==> config.mk <==
export PLATFORM = asap7
export DESIGN_NAME = sw_input_port
export DESIGN_NICKNAME = d
export VERILOG_FILES = /design/src/rtl/sw_input_port.sv
export SDC_FILE = /design/constraint.sdc
export NUM_CORES = 1
export LEC_CHECK = 0
export BUFFER_PORTS_ARGS = -buffer_cell BUFx2_ASAP7_75t_R
export CORE_UTILIZATION = 50
export CORNER = WC
export CTS_BUF_LIST = BUFx4_ASAP7_75t_R BUFx8_ASAP7_75t_R BUFx16f_ASAP7_75t_R
export DETAILED_ROUTE_END_ITERATION = 16
export PLACE_DENSITY = 0.81
export SETUP_SLACK_MARGIN = 2.0
export SYNTH_ARGS = -nofsm -noshare
export SYNTH_HDL_FRONTEND = slang
export SYNTH_SLANG_ARGS = --single-unit
==> constraint.sdc <==
# times in ps, capacitances in fF
create_clock -name clk -period 1440 [get_ports clk]
set_input_delay 216 -clock clk [delete_from_list [all_inputs] [get_ports clk]]
set_output_delay 216 -clock clk [all_outputs]
set_load 1 [all_outputs]
==> src/rtl/sw_input_port.sv <==
// Memory-mapped switch input port: sync, debounce, sticky W1C events, change counter.
// Define SW_IRQ_EN to add the MASK register and a registered interrupt line.
module sw_input_port #(
  parameter int unsigned N_SW            = 10,
  parameter int unsigned DEBOUNCE_CYCLES = 500000
) (
  input  logic            clk,
  input  logic            reset,
  input  logic [N_SW-1:0] sw_in,
  input  logic [31:0]     addr,
  input  logic [31:0]     writedata,
  input  logic            memwrite,
  output logic [31:0]     rdata,
  output logic            hit,
  output logic            irq
);

  localparam int unsigned CW = (DEBOUNCE_CYCLES > 1) ? $clog2(DEBOUNCE_CYCLES) : 1;
  localparam logic [CW-1:0] CNT_LAST = CW'(DEBOUNCE_CYCLES - 1);

  logic [N_SW-1:0]         s1, s2, stable, stable_next, chg;
  logic [N_SW-1:0][CW-1:0] db_cnt, db_next;
  logic [N_SW-1:0]         evt, evt_next, clr;
  logic [15:0]             chg_cnt, chg_cnt_next;
  logic                    sel_state, sel_event, sel_count;

  // One-hot decode with fixed priority 4 > 5 > 6 > 7
  assign sel_state = addr[8] & addr[4];
  assign sel_event = addr[8] & ~addr[4] & addr[5];
  assign sel_count = addr[8] & ~addr[4] & ~addr[5] & addr[6];

  // Per-bit debounce: accept s2 once it has differed from stable for DEBOUNCE_CYCLES edges
  always_comb begin
    stable_next = stable;
    db_next     = '0;
    for (int i = 0; i < int'(N_SW); i++) begin
      if (s2[i] != stable[i]) begin
        if (db_cnt[i] == CNT_LAST) stable_next[i] = s2[i];
        else                       db_next[i] = db_cnt[i] + CW'(1);
      end
    end
  end

  assign chg          = stable ^ stable_next;
  assign clr          = (memwrite & sel_event) ? writedata[N_SW-1:0] : '0;
  assign evt_next     = (evt & ~clr) | chg;
  assign chg_cnt_next = ((memwrite & sel_count) ? 16'd0 : chg_cnt) + 16'(|chg);

  always_ff @(posedge clk or posedge reset) begin
    if (reset) begin
      s1      <= '0;
      s2      <= '0;
      stable  <= '0;
      db_cnt  <= '0;
      evt     <= '0;
      chg_cnt <= '0;
    end else begin
      s1      <= sw_in;
      s2      <= s1;
      stable  <= stable_next;
      db_cnt  <= db_next;
      evt     <= evt_next;
      chg_cnt <= chg_cnt_next;
    end
  end

`ifdef SW_IRQ_EN
  logic            sel_mask;
  logic [N_SW-1:0] mask, mask_next;

  assign sel_mask  = addr[8] & ~addr[4] & ~addr[5] & ~addr[6] & addr[7];
  assign mask_next = (memwrite & sel_mask) ? writedata[N_SW-1:0] : mask;
  assign hit       = addr[8] & (|addr[7:4]);

  // irq follows the next-state event/mask so it tracks set and clear with one register stage
  always_ff @(posedge clk or posedge reset) begin
    if (reset) begin
      mask <= '0;
      irq  <= 1'b0;
    end else begin
      mask <= mask_next;
      irq  <= |(evt_next & mask_next);
    end
  end

  always_comb begin
    rdata = '0;
    if      (sel_state) rdata = 32'(stable);
    else if (sel_event) rdata = 32'(evt);
    else if (sel_count) rdata = 32'(chg_cnt);
    else if (sel_mask)  rdata = 32'(mask);
  end
`else
  assign hit = addr[8] & (|addr[6:4]);
  assign irq = 1'b0;

  always_comb begin
    rdata = '0;
    if      (sel_state) rdata = 32'(stable);
    else if (sel_event) rdata = 32'(evt);
    else if (sel_count) rdata = 32'(chg_cnt);
  end
`endif

  logic unused_bits;
  assign unused_bits = ^{addr[31:9], addr[7], addr[3:0], writedata};

endmodule

==> run summary, run 1 <==
The number of input and output port buffers inserted was 43; the initial core utilization was 51.0%. The mapped netlist covers 174 sq um. STA classifies the critical path endpoint as a flip-flop. In this run the standard cell core region covers 341 sq um. The layout overhead on the synthesized area was 13.9%; the number of buffers created by CTS was 30.

After detailed routing, the average wire length per cell comes to 1.82 um. The number of nets with antenna violations after detailed routing came out at 0. In this run, distinct cell masters in the synthesized netlist total 28.

CTS sink count: 246. Gate count of the mapped netlist: 1101. In this run the horizontal extent of the chip is 20.6 um. The total setup buffers inserted after CTS is 0, and the top achievable clock speed is 1.36 GHz. TritonCTS built the clock tree.

The tool flagged a number of max-cap violations equal to 0. The tools report the number of diodes as 0. Setup repair after global routing left no endpoint under its margin.

The run gives 1 as the warning count from the yosys run. The post-layout minimum cycle time was 734 ps. Via count of the first global-routing pass: 10.0k. The average vias per placed instance was 7.03; the clock insertion delay at the later pin of the skew report was 154 ps. 111 I/O pins were placed. For this block, the initial DRC count from the detailed router was 276. The tightest hold path in the finished design has a slack of 53.7 ps. The global-route wire length before repair was 4.71 mm; the worst endpoint data arrival time was 867 ps. For the number of levels the H-tree was split into, the log shows 1. For the pin with the worst max-slew slack, the measured transition is 257 ps.

The start-to-end type of the worst setup path was input port to flip-flop. In this run, post-CTS repair resized a total of 0 instances. The logs give 1920 nW for the total leakage power and 1483 for the layout net count. The power per unit of standard cell area came out at 1300 nW/um^2. The flow ran to the end, and the final reports show no timing, DRC or antenna violations. The number of endpoints with negative hold slack in the final report came out at 0. The logs give 15.8 ps for the clock skew and 0 for the number of design rule violations left after detail routing. Across all layers, the routed design uses 11.0k vias. The share of layout cells above drive strength 1 is 22.2%. The tools report the largest buffer count on any clock path as 3. Dividing the synthesized area by the synthesized cell count gives 0.158 sq um.

The proportion of synthesized chip area in sequential cells came out at 53.6%. The number of endpoints failing setup at the final stage came out at 0. The largest net degree at the start of global routing was 82.

Buffers inserted to repair hold after CTS numbered 0. The run gives 0.635 mV as the largest voltage drop on the vdd net. In this run the core area contains 68 standard-cell rows. The die height is 20.6 um, and the aggregate negative setup slack is 0 ps. The total global-route track usage was 8.05%; the clock slew seen by the registers of the worst setup and hold paths was 23 ps. CTS placed an instance of BUFx4_ASAP7_75t_R at the clock tree root. For the final weighted congestion in routability-driven placement, the log shows 0.546. The synthesis-stage register bit count came out at 246. The min-delay analysis places its worst path in the category flip-flop to flip-flop. STA classifies the critical path startpoint as an input port.

Headroom to the max-slew limit: 19.6%. The first TritonRoute pass finished after 6 iterations. The tools report the data required time of the critical path as 1573 ps.

The final-report max-slew violation count is 0. The logs give 2.84 mm for the total routed wirelength and 2.00 mm for the total half-perimeter wirelength after legalization and detailed placement. The worst path uses 51.0% of the clock period. After global routing the overflow that remains totals 0. The floorplan step defined a die boundary enclosing 426 sq um. Of all nets on the critical path, the largest fanout is 19.
cell usage in the layout, fill, tap and decap left out:
cell,Yosys,routed
BUFx2_ASAP7_75t_R,33,46
XNOR2x1_ASAP7_75t_R,3,3
TIEHIx1_ASAP7_75t_R,1,246
XOR2x2_ASAP7_75t_R,44,44
OA21x2_ASAP7_75t_R,7,7
OR4x1_ASAP7_75t_R,29,29
BUFx5_ASAP7_75t_R,0,2
AND4x1_ASAP7_75t_R,27,27
NOR3x1_ASAP7_75t_R,1,1
AND3x1_ASAP7_75t_R,138,138
INVx2_ASAP7_75t_R,0,4
XNOR2x2_ASAP7_75t_R,21,21
OAI21x1_ASAP7_75t_R,39,39
OR2x2_ASAP7_75t_R,66,66
DFFASRHQNx1_ASAP7_75t_R,246,246
NOR2x1_ASAP7_75t_R,31,31
INVx1_ASAP7_75t_R,69,68
AND5x1_ASAP7_75t_R,4,4
AOI22x1_ASAP7_75t_R,2,2
BUFx8_ASAP7_75t_R,0,35
INVx4_ASAP7_75t_R,0,1
NAND2x1_ASAP7_75t_R,132,132
AO21x1_ASAP7_75t_R,14,14
OR5x1_ASAP7_75t_R,34,34
AND2x2_ASAP7_75t_R,65,65
OA22x2_ASAP7_75t_R,10,10
TIELOx1_ASAP7_75t_R,1,17
BUFx4_ASAP7_75t_R,0,14
OR3x1_ASAP7_75t_R,67,67
OA211x2_ASAP7_75t_R,2,2
AOI21x1_ASAP7_75t_R,12,12
registers in the layout, summed over array words and instances, names as in the netlist:
name / cells
evt: 10
stable: 10
db_cnt: 190
s2: 10
s1: 10
chg_cnt: 16
worst paths after layout:
| check | startpoint | to | slack, ps | cells past startpoint |
|---|---|---|---|---|
| max | addr[8] | chg_cnt[15] | 706 | 11 |
| min | s1[2] | s2[2] | 54 | 1 |
| max reg2reg | db_cnt[38] | db_cnt[56] | 721 | 8 |
| min reg2reg | s1[2] | s2[2] | 54 | 1 |
| max in group asynchronous | reset | db_cnt[12] | 959 | 4 |
| min in group asynchronous | reset | db_cnt[52] | 111 | 2 |
worst max-delay path, stage by stage:
cell and delay (ps):
BUFx2_ASAP7_75t_R 28, INVx1_ASAP7_75t_R 18, OR4x1_ASAP7_75t_R 24, BUFx2_ASAP7_75t_R 76, NOR2x1_ASAP7_75t_R 99, BUFx2_ASAP7_75t_R 81
OR4x1_ASAP7_75t_R 78, OR4x1_ASAP7_75t_R 65, OR4x1_ASAP7_75t_R 70, OR3x1_ASAP7_75t_R 48, OA211x2_ASAP7_75t_R 54
cells in the mapped netlist (all sizes together):
master     instances  share of area, %
OA22              10              0.84
NAND2            132               6.6
DFFASRHQN        246                54
AO21              14              0.70
BUF               36               1.6
OR5               34               2.3
INV               69               1.7
OA211              2              0.13
NOR3               1             0.092
OR4               29               1.7
XNOR2             24               2.2
AOI22              2              0.17
AOI21             12              0.81
TIELO              1             0.025
AND3             138               6.9
OR2               66               3.3
NOR2              31               1.6
AND5               4              0.27
AND4              27               1.6
OA21               7              0.41
OAI21             39               2.6
OR3               67               3.4
AND2              65               3.3
TIEHI              1             0.025
XOR2              44               4.1
area by class of cell:
| class | instances | area (sq um) |
|---|---|---|
| Clock buffer | 49 | 7.55 |
| Clock inverter | 4 | 0.233 |
| Fill cell | 1660 | 143 |
| Inverter | 69 | 3.06 |
| Multi-Input combinational cell | 748 | 74.8 |
| Sequential cell | 246 | 93.3 |
| Tap cell | 136 | 3.97 |
| Tie cell | 263 | 11.5 |
| Timing Repair Buffer | 48 | 3.59 |
where the power goes:
part / switching [mW] / internal [mW] / total [mW]
registers: 0.00425 / 0.0988 / 0.104
clock network: 0.0542 / 0.0780 / 0.132
logic: 0.0129 / 0.00749 / 0.0217
per-stage QoR:
step / power (mW) / cells / worst slack (ps) / utilization (%) / area (sq um)
final: 0.258 / 1563 / 706 / 58.0 / 198
after global routing: 0.267 / 1563 / 704 / 58.0 / 198
after CTS: 0.259 / 1563 / 716 / 58.0 / 198
after detailed placement: 0.127 / 1510 / 565 / 55.8 / 190
after global placement: 0.127 / 1510 / 569 / 55.8 / 190
after floorplan: 0.124 / 1362 / 29.7 / - / 185
per-layer routing:
layer,track usage [%],up-vias,routed length [um]
M7,0,-,0
M2,19.3,6190,1020
M5,1.66,0,86
M1,-,4091,-
M6,0,0,0
M3,16.5,620,1460
M4,2.02,87,271
kinds of logic (layout without fill, tap and decap cells):
kind of cell    count (synthesis)  in the layout  share of synthesized area (%)
compound gates                 86             86                           5.68
xor+xnor                       68             68                           6.30
buf+inv                       105            170                           3.29
flops                         246            246                           53.6
other cells                     2            263                         0.0503
simple gates                  594            594                           31.0
(Power assumes the default switching activity.)
==> inputs of run 2 (changes only) <==
==> constraint.sdc (replaced) <==
# times in ps, capacitances in fF
create_clock -name clk -period 642 [get_ports clk]
set_input_delay 96.3 -clock clk [delete_from_list [all_inputs] [get_ports clk]]
set_output_delay 96.3 -clock clk [all_outputs]
set_load 1 [all_outputs]
==> run 2 against run 1 <==
Critical endpoint is now db_cnt[170]. Largest power group unchanged. Register-to-register slack worse by 710 ps. Utilization rose by 2.2 points. Non-clock buffer count increased by 106. Final cell count increased by 6.7%. Combinational power grew to 2.6 times the previous value. Die area is the same. Flip-flop and latch count unchanged. Clock power is 110% higher. Worst setup slack got worse by 690 ps. Cell area is 3.8% higher. Global-route usage increased by 0.14 points. Sequential power increased by 120%.
==> run summary, run 2 (synthesis gave the netlist of run 1 again) <==
The number of levels the H-tree was split into came out at 1 (unchanged). The overall die width is 20.6 um (unchanged), and the post-cts sizing count is 0 (unchanged). The first-pass iteration count of the detailed router is 4 (was 6).

The tools report the kind of end point of the critical path as a flip-flop (unchanged). Derived from the worst setup path, the maximum achievable clock frequency is 1.59 GHz. The total global-route track usage was 8.20% (was 8.05%). The tools report the final-report max-slew violation count as 0 (unchanged). Reg-to-reg critical path endpoint: db_cnt[170] (was db_cnt[56]).

The total routed wirelength was 2.91 mm (was 2.84 mm); the share of layout cells above drive strength 1 was 27.6% (was 22.2%). Wire length per cell after detailed routing: 1.74 um (was 1.82 um). The actual transition at the worst max-transition pin came out at 184 ps (was 257 ps). Largest registers ranked by flip-flop count: db_cnt: 190 flops, chg_cnt: 16 flops (unchanged). For the number of buffers created by CTS, the log shows 29 (was 30).

The layout net count was 1588 (was 1483); the instance count after placement with tap cells included was 1562 (was 1510). The tools report the setup slack after layout as 11.3 ps (was 706 ps). For the largest buffer count on any clock path, the log shows 3 (unchanged). The clock tree root driver cell is BUFx4_ASAP7_75t_R (unchanged). The tools report the largest voltage drop on the vdd net as 1.31 mV (was 0.635 mV).

The number of cells on the worst hold path works out to 4 (was 1). The logs give 742 ps (was 867 ps) for the worst endpoint data arrival time and 2030 nW (was 1920 nW) for the total leakage power. The nature of the critical path startpoint was a flip-flop (was an input port). For the iteration-0 DRC count of the detailed router, the log shows 250 (was 276). For the total half-perimeter wirelength after legalization and detailed placement, the log shows 2.04 mm (was 2.00 mm). For the headroom to the max-slew limit, the log shows 42.4% (was 19.6%). The CTS sink count is 246 (unchanged). Start-to-end type of the worst setup path: flip-flop to flip-flop (was input port to flip-flop). Of the available clock period, the critical path in the final layout requires 98.2%. TritonCTS built the clock tree. The launch point of the worst reg-to-reg path was db_cnt[155] (was db_cnt[38]).

Setup repair after global routing could not meet its margin everywhere. Reported max-cap violation count: 0 (unchanged). The placeable core area is 341 sq um (unchanged), and the power per unit of standard cell area is 2770 nW/um^2 (was 1300 nW/um^2). The average vias per placed instance is 6.82 (was 7.03). The clock insertion delay at the later pin of the skew report came out at 150 ps (was 154 ps). Commonest cells after routing, fill and taps aside: DFFASRHQNx1_ASAP7_75t_R (246), TIEHIx1_ASAP7_75t_R (246), BUFx2_ASAP7_75t_R (150) (was DFFASRHQNx1_ASAP7_75t_R (246), TIEHIx1_ASAP7_75t_R (246), AND3x1_ASAP7_75t_R (138)). The worst reg-to-reg path cell count is 8 (unchanged), and the clock slew seen by the registers of the worst setup and hold paths is 25 ps (was 23 ps). The via count of the first global-routing pass was 10.5k (was 10.0k). The initial core utilization was 51.0% (unchanged); the final standard cell count with taps included and fillers excluded was 1668 (was 1563).

The logs give 111 (unchanged) for the number of top-level pins and 89 (was 82) for the largest net degree at the start of global routing. Endpoint of the worst hold-timing path: evt[2] (was s2[2]). Number of diodes: 0 (unchanged). The layout overhead on the synthesized area came out at 18.1% (was 13.9%).

The global-route wire length before repair was 4.82 mm (was 4.71 mm). The hold path startpoint is writedata[2] (was s1[2]). The register-to-register setup slack came out at 11 ps (was 721 ps).

The number of nets with antenna violations after detailed routing was 0 (unchanged). The flip-flop count of the largest register, all copies and words added was 190 (unchanged); the final total power was 0.568 mW (was 0.258 mW). Final weighted congestion in routability-driven placement: 0.554 (was 0.546). The die height was 20.6 um (unchanged); the remaining global-route overflow was 0 (unchanged). The logs give 18.5 ps (was 565 ps) for the post-place setup slack and 0 (unchanged) for the number of endpoints failing setup at the final stage.

Number of input and output port buffers inserted: 43 (unchanged). The tools report the number of endpoints with negative hold slack in the final report as 0 (unchanged). The overall die area was 426 sq um (unchanged). The number of standard-cell rows in the floorplan came out at 68 (unchanged). The worst-path maximum fanout was 5 (was 19). The largest register by flop count was db_cnt (unchanged). After layout, the minimum clock period comes to 631 ps. The worst min-delay path category was input port to flip-flop (was flip-flop to flip-flop).

Data required time of the critical path: 754 ps (was 1573 ps). The run finished with clean final reports. The logs give 12.8 ps (was 15.8 ps) for the clock skew and 11.4k (was 11.0k) for the via total after detailed routing.

For the number of design rule violations left after detail routing, the log shows 0 (unchanged).
-- run 2: per-stage QoR --
stage | TNS, ps | utilization, % | hold WS, ps | cell area (sq um)
after floorplan | -70.1 | - | 67.2 | 185
after global placement | 0 | 56.9 | 67.8 | 194
after detailed placement | 0 | 56.9 | 68.6 | 194
after CTS | 0 | 59.9 | 0.0840 | 204
after global routing | 0 | 60.2 | 1.05 | 205
final | 0 | 60.2 | 11.6 | 205
-- run 2: final cells by class --
| type | instances | area (sq um) |
|---|---|---|
| Tap cell | 136 | 3.97 |
| Clock inverter | 10 | 0.627 |
| Inverter | 69 | 3.16 |
| Tie cell | 263 | 11.5 |
| Clock buffer | 42 | 6.69 |
| Sequential cell | 246 | 93.3 |
| Fill cell | 1628 | 136 |
| Multi-Input combinational cell | 748 | 74.8 |
| Timing Repair Buffer | 154 | 11.4 |
-- run 2: where the power goes --
part	leakage (nW)	internal [mW]	switching [mW]
logic	1430	0.0223	0.0334
clock network	132	0.158	0.123
registers	469	0.222	0.00694
-- run 2: worst max path at each step --
stage / startpoint / endpoint / slack, ps / cells after the start
after floorplan: db_cnt[38] / db_cnt[56] / -28 / 8
after CTS: db_cnt[154] / db_cnt[170] / 12 / 8
final: db_cnt[155] / db_cnt[170] / 11 / 8
after global placement: db_cnt[175] / db_cnt[189] / 24 / 8
after detailed placement: db_cnt[175] / db_cnt[189] / 18 / 8
after global routing: db_cnt[155] / db_cnt[170] / 1 / 8
-- run 2: timing repair --
action                                  4_1_cts  5_1_grt
endpoints found under the hold margin       105       15
hold buffers                                 41        9
endpoints found under the setup margin        0        3
setup buffers                                 0        4
-- run 2: critical path: stages (launching register included) --
cell and delay (ps):
DFFASRHQNx1_ASAP7_75t_R 104, OR5x1_ASAP7_75t_R 83, OR5x1_ASAP7_75t_R 69, OR5x1_ASAP7_75t_R 82, OR2x2_ASAP7_75t_R 54, OR3x1_ASAP7_75t_R 63, OR3x1_ASAP7_75t_R 56, XOR2x2_ASAP7_75t_R 52
AND2x2_ASAP7_75t_R 28
-- run 2: layer usage --
layer,global-route usage [%],routed length (um),share of wire [%]
M3,17.1,1510,52
M2,19.6,1030,36
M7,0,0,0
M6,0,0,0
M4,1.77,285,9.8
M5,1.62,75,2.6
==> inputs of run 3 (changes only) <==
--- a/config.mk
+++ b/config.mk
@@ -10,6 +10,7 @@
 export CORNER = WC
 export CTS_BUF_LIST = BUFx4_ASAP7_75t_R BUFx8_ASAP7_75t_R BUFx16f_ASAP7_75t_R
 export DETAILED_ROUTE_END_ITERATION = 16
+export GPL_TIMING_DRIVEN = 0
 export PLACE_DENSITY = 0.81
 export SETUP_SLACK_MARGIN = 2.0
 export SYNTH_ARGS = -nofsm -noshare
==> run 3 against run 2 <==
Critical path depth did not move. Combinational power rose by 8.2%. Via count grew 3.7%. Total power rose by 5.4%. Count of clock-buffer cells in the layout up 7. Hold slack worse by 3.4 ps. Register-to-register slack worse by 2 ps. Cell area rose by 2.6%. Fmax fell by 0.38%. Die area did not move. Flip-flop and latch count stayed put. Final cell count is 3.3% higher. Largest power group unchanged.
==> run summary, run 3 (synthesis gave the netlist of run 1 again) <==
The average vias per placed instance was 6.84 (was 6.82). The reported max-cap violation count is 0 (unchanged), and the top achievable clock speed is 1.58 GHz (was 1.59 GHz). The share of layout cells above drive strength 1 was 30.1% (was 27.6%). The kind of end point of the critical path is a flip-flop (unchanged).

Clock tree root driver cell: BUFx4_ASAP7_75t_R (unchanged). The multi-input gate area in the final layout is 74.8 sq um (unchanged), and the largest buffer count on any clock path is 3 (unchanged). The remaining global-route overflow was 0 (unchanged). The total routed wirelength came out at 3.04 mm (was 2.91 mm). Clock slew seen by the registers of the worst setup and hold paths: 24 ps (was 25 ps). The final standard cell count with taps included and fillers excluded came out at 1723 (was 1668). For the number of design rule violations left after detail routing, the log shows 0 (unchanged).

The power per unit of standard cell area was 2840 nW/um^2 (was 2770 nW/um^2). The run gives 68 (unchanged) as the number of standard-cell rows in the floorplan. The run gives 93.3 sq um (unchanged) as the area taken by flip-flops and latches. The largest voltage drop on the vdd net is 1.23 mV (was 1.31 mV), and the clock insertion delay at the later pin of the skew report is 149 ps (was 150 ps).

Commonest cells after routing, fill and taps aside: DFFASRHQNx1_ASAP7_75t_R (246), TIEHIx1_ASAP7_75t_R (246), BUFx2_ASAP7_75t_R (201) (was DFFASRHQNx1_ASAP7_75t_R (246), TIEHIx1_ASAP7_75t_R (246), BUFx2_ASAP7_75t_R (150)). The run gives 0 (unchanged) as the number of endpoints with negative hold slack in the final report. The flow ran to the end, and the final reports show no timing, DRC or antenna violations. Critical path startpoint: db_cnt[116] (was db_cnt[155]). The headroom to the max-slew limit was 46.4% (was 42.4%); the via count of the first global-routing pass was 10.7k (was 10.5k). Start-to-end type of the worst setup path: flip-flop to flip-flop (unchanged). Largest registers ranked by flip-flop count: db_cnt: 190 flops, chg_cnt: 16 flops (unchanged). The post-place setup slack is -56.5 ps (was 18.5 ps), and the total leakage power is 2150 nW (was 2030 nW). The via total after detailed routing is 11.8k (was 11.4k). The run gives 0 (unchanged) as the post-cts sizing count. The post-route clock period utilization was 98.6% (was 98.2%).

The flip-flop count of the largest register, all copies and words added works out to 190 (unchanged). The iteration-0 DRC count of the detailed router is 222 (was 250). For the worst endpoint data arrival time, the log shows 749 ps (was 742 ps).

The number of levels the H-tree was split into is 1 (unchanged). For the post-place instance area, the log shows 193 sq um (was 194 sq um). For the total global-route track usage, the log shows 8.45% (was 8.20%). The final-report max-slew violation count was 0 (unchanged); the total half-perimeter wirelength after legalization and detailed placement was 2.06 mm (was 2.04 mm). Setup repair after global routing left no endpoint under its margin. The worst min-delay path category was input port to flip-flop (unchanged). Largest register by flop count: db_cnt (unchanged).

CTS sink count: 246 (unchanged). The number of input and output port buffers inserted is 43 (unchanged), and the number of diodes is 0 (unchanged). TritonCTS built the clock tree. For the layout net count, the log shows 1640 (was 1588). The data required time of the critical path was 758 ps (was 754 ps); the number of buffers created by CTS was 30 (was 29). The nature of the critical path startpoint is a flip-flop (unchanged).

The run gives 0 (unchanged) as the number of nets with antenna violations after detailed routing. Global-route wire length before repair: 4.98 mm (was 4.82 mm). The fill cell instance count of the final layout is 1623 (was 1628). The first-pass iteration count of the detailed router is 6 (was 4), and the final cell area excluding filler cells is 211 sq um (was 205 sq um). The number of endpoints failing setup at the final stage is 0 (unchanged), and the layout overhead on the synthesized area is 21.2% (was 18.1%). The clock skew was 12.7 ps (was 12.8 ps); the overall die width was 20.6 um (unchanged). The hold path startpoint is writedata[5] (was writedata[2]). The run gives 8.86 ps (was 11.3 ps) as the setup slack after layout.

The initial core utilization was 51.0% (unchanged); the final weighted congestion in routability-driven placement was 0.554 (about the same). The die height came out at 20.6 um (unchanged). The tools report the placeable core area as 341 sq um (unchanged). The instance count after placement with tap cells included was 1543 (was 1562).

The overall die area was 426 sq um (unchanged); the number of top-level pins was 111 (unchanged). The actual transition at the worst max-transition pin was 171 ps (was 184 ps). The launch point of the worst reg-to-reg path was db_cnt[116] (was db_cnt[155]). The post-layout minimum cycle time works out to 633 ps (was 631 ps). The worst-path maximum fanout was 5 (unchanged); the wire length per cell after detailed routing was 1.77 um (was 1.74 um).

The largest net degree at the start of global routing is 100 (was 89).
[run 3: cell types whose count changed in the layout (fill, tap and decap cells not counted), sizes merged]
cell / before / now
BUF: 196 / 254
INV: 79 / 76
[run 3: critical path: stages, from the launching register on]
cell and delay (ps):
DFFASRHQNx1_ASAP7_75t_R 99, OR5x1_ASAP7_75t_R 87, OR5x1_ASAP7_75t_R 95, OR4x1_ASAP7_75t_R 84, OR4x1_ASAP7_75t_R 81, OR3x1_ASAP7_75t_R 64
NAND2x1_ASAP7_75t_R 22, OA211x2_ASAP7_75t_R 42, BUFx2_ASAP7_75t_R 27
[run 3: final timing paths]
kind	to	slack [ps]	cells after the start
hold reg to reg	s2[1]	58	1
min in group asynchronous	s1[9]	23	4
setup / recovery	db_cnt[131]	9	8
hold / removal	evt[5]	8	4
setup reg to reg	db_cnt[131]	9	8
max in group asynchronous	s1[6]	448	5
[run 3: per-stage QoR]
| step | power, mW | utilization, % | hold WS (ps) | TNS (ps) |
|---|---|---|---|---|
| 6_report | 0.599 | 61.8 | 8.22 | 0 |
| 5_1_grt | 0.618 | 61.8 | 0.243 | 0 |
| 4_1_cts | 0.599 | 60.9 | 1.59 | 0 |
| 3_5_place_dp | 0.287 | 56.7 | 68.3 | -686 |
| 3_3_place_gp | 0.285 | 56.4 | 67.7 | -569 |
| 2_1_floorplan | 0.276 | - | 67.2 | -70.1 |
[run 3: cell type report]
type / count / share of cell area [%]
Sequential cell: 246 / 44.3
Multi-Input combinational cell: 748 / 35.5
Timing Repair Buffer: 170 / 6.23
Tie cell: 263 / 5.46
Clock buffer: 49 / 3.69
Tap cell: 136 / 1.88
Inverter: 69 / 1.50
Buffer: 35 / 1.25
Clock inverter: 7 / 0.208
[run 3: what timing repair did]
| action | in CTS | in global routing |
|---|---|---|
| hold buffers | 42 | 4 |
| pin swaps | 18 | 15 |
| setup buffers | 43 | 36 |
| endpoints found under the setup margin | 32 | 20 |
| endpoints found under the hold margin | 75 | 4 |
[run 3: power breakdown]
part,switching (mW),internal (mW)
combinational,0.0348,0.0254
sequential,0.00702,0.222
clock,0.126,0.182
[run 3: routing by layer]
metal	up-vias	global-route usage [%]	wire, um
M1	4406	-	-
M2	6648	20.0	1100
M3	654	18.1	1600
M4	81	1.39	263
M5	0	1.74	82
M6	0	0	0
M7	-	0	0
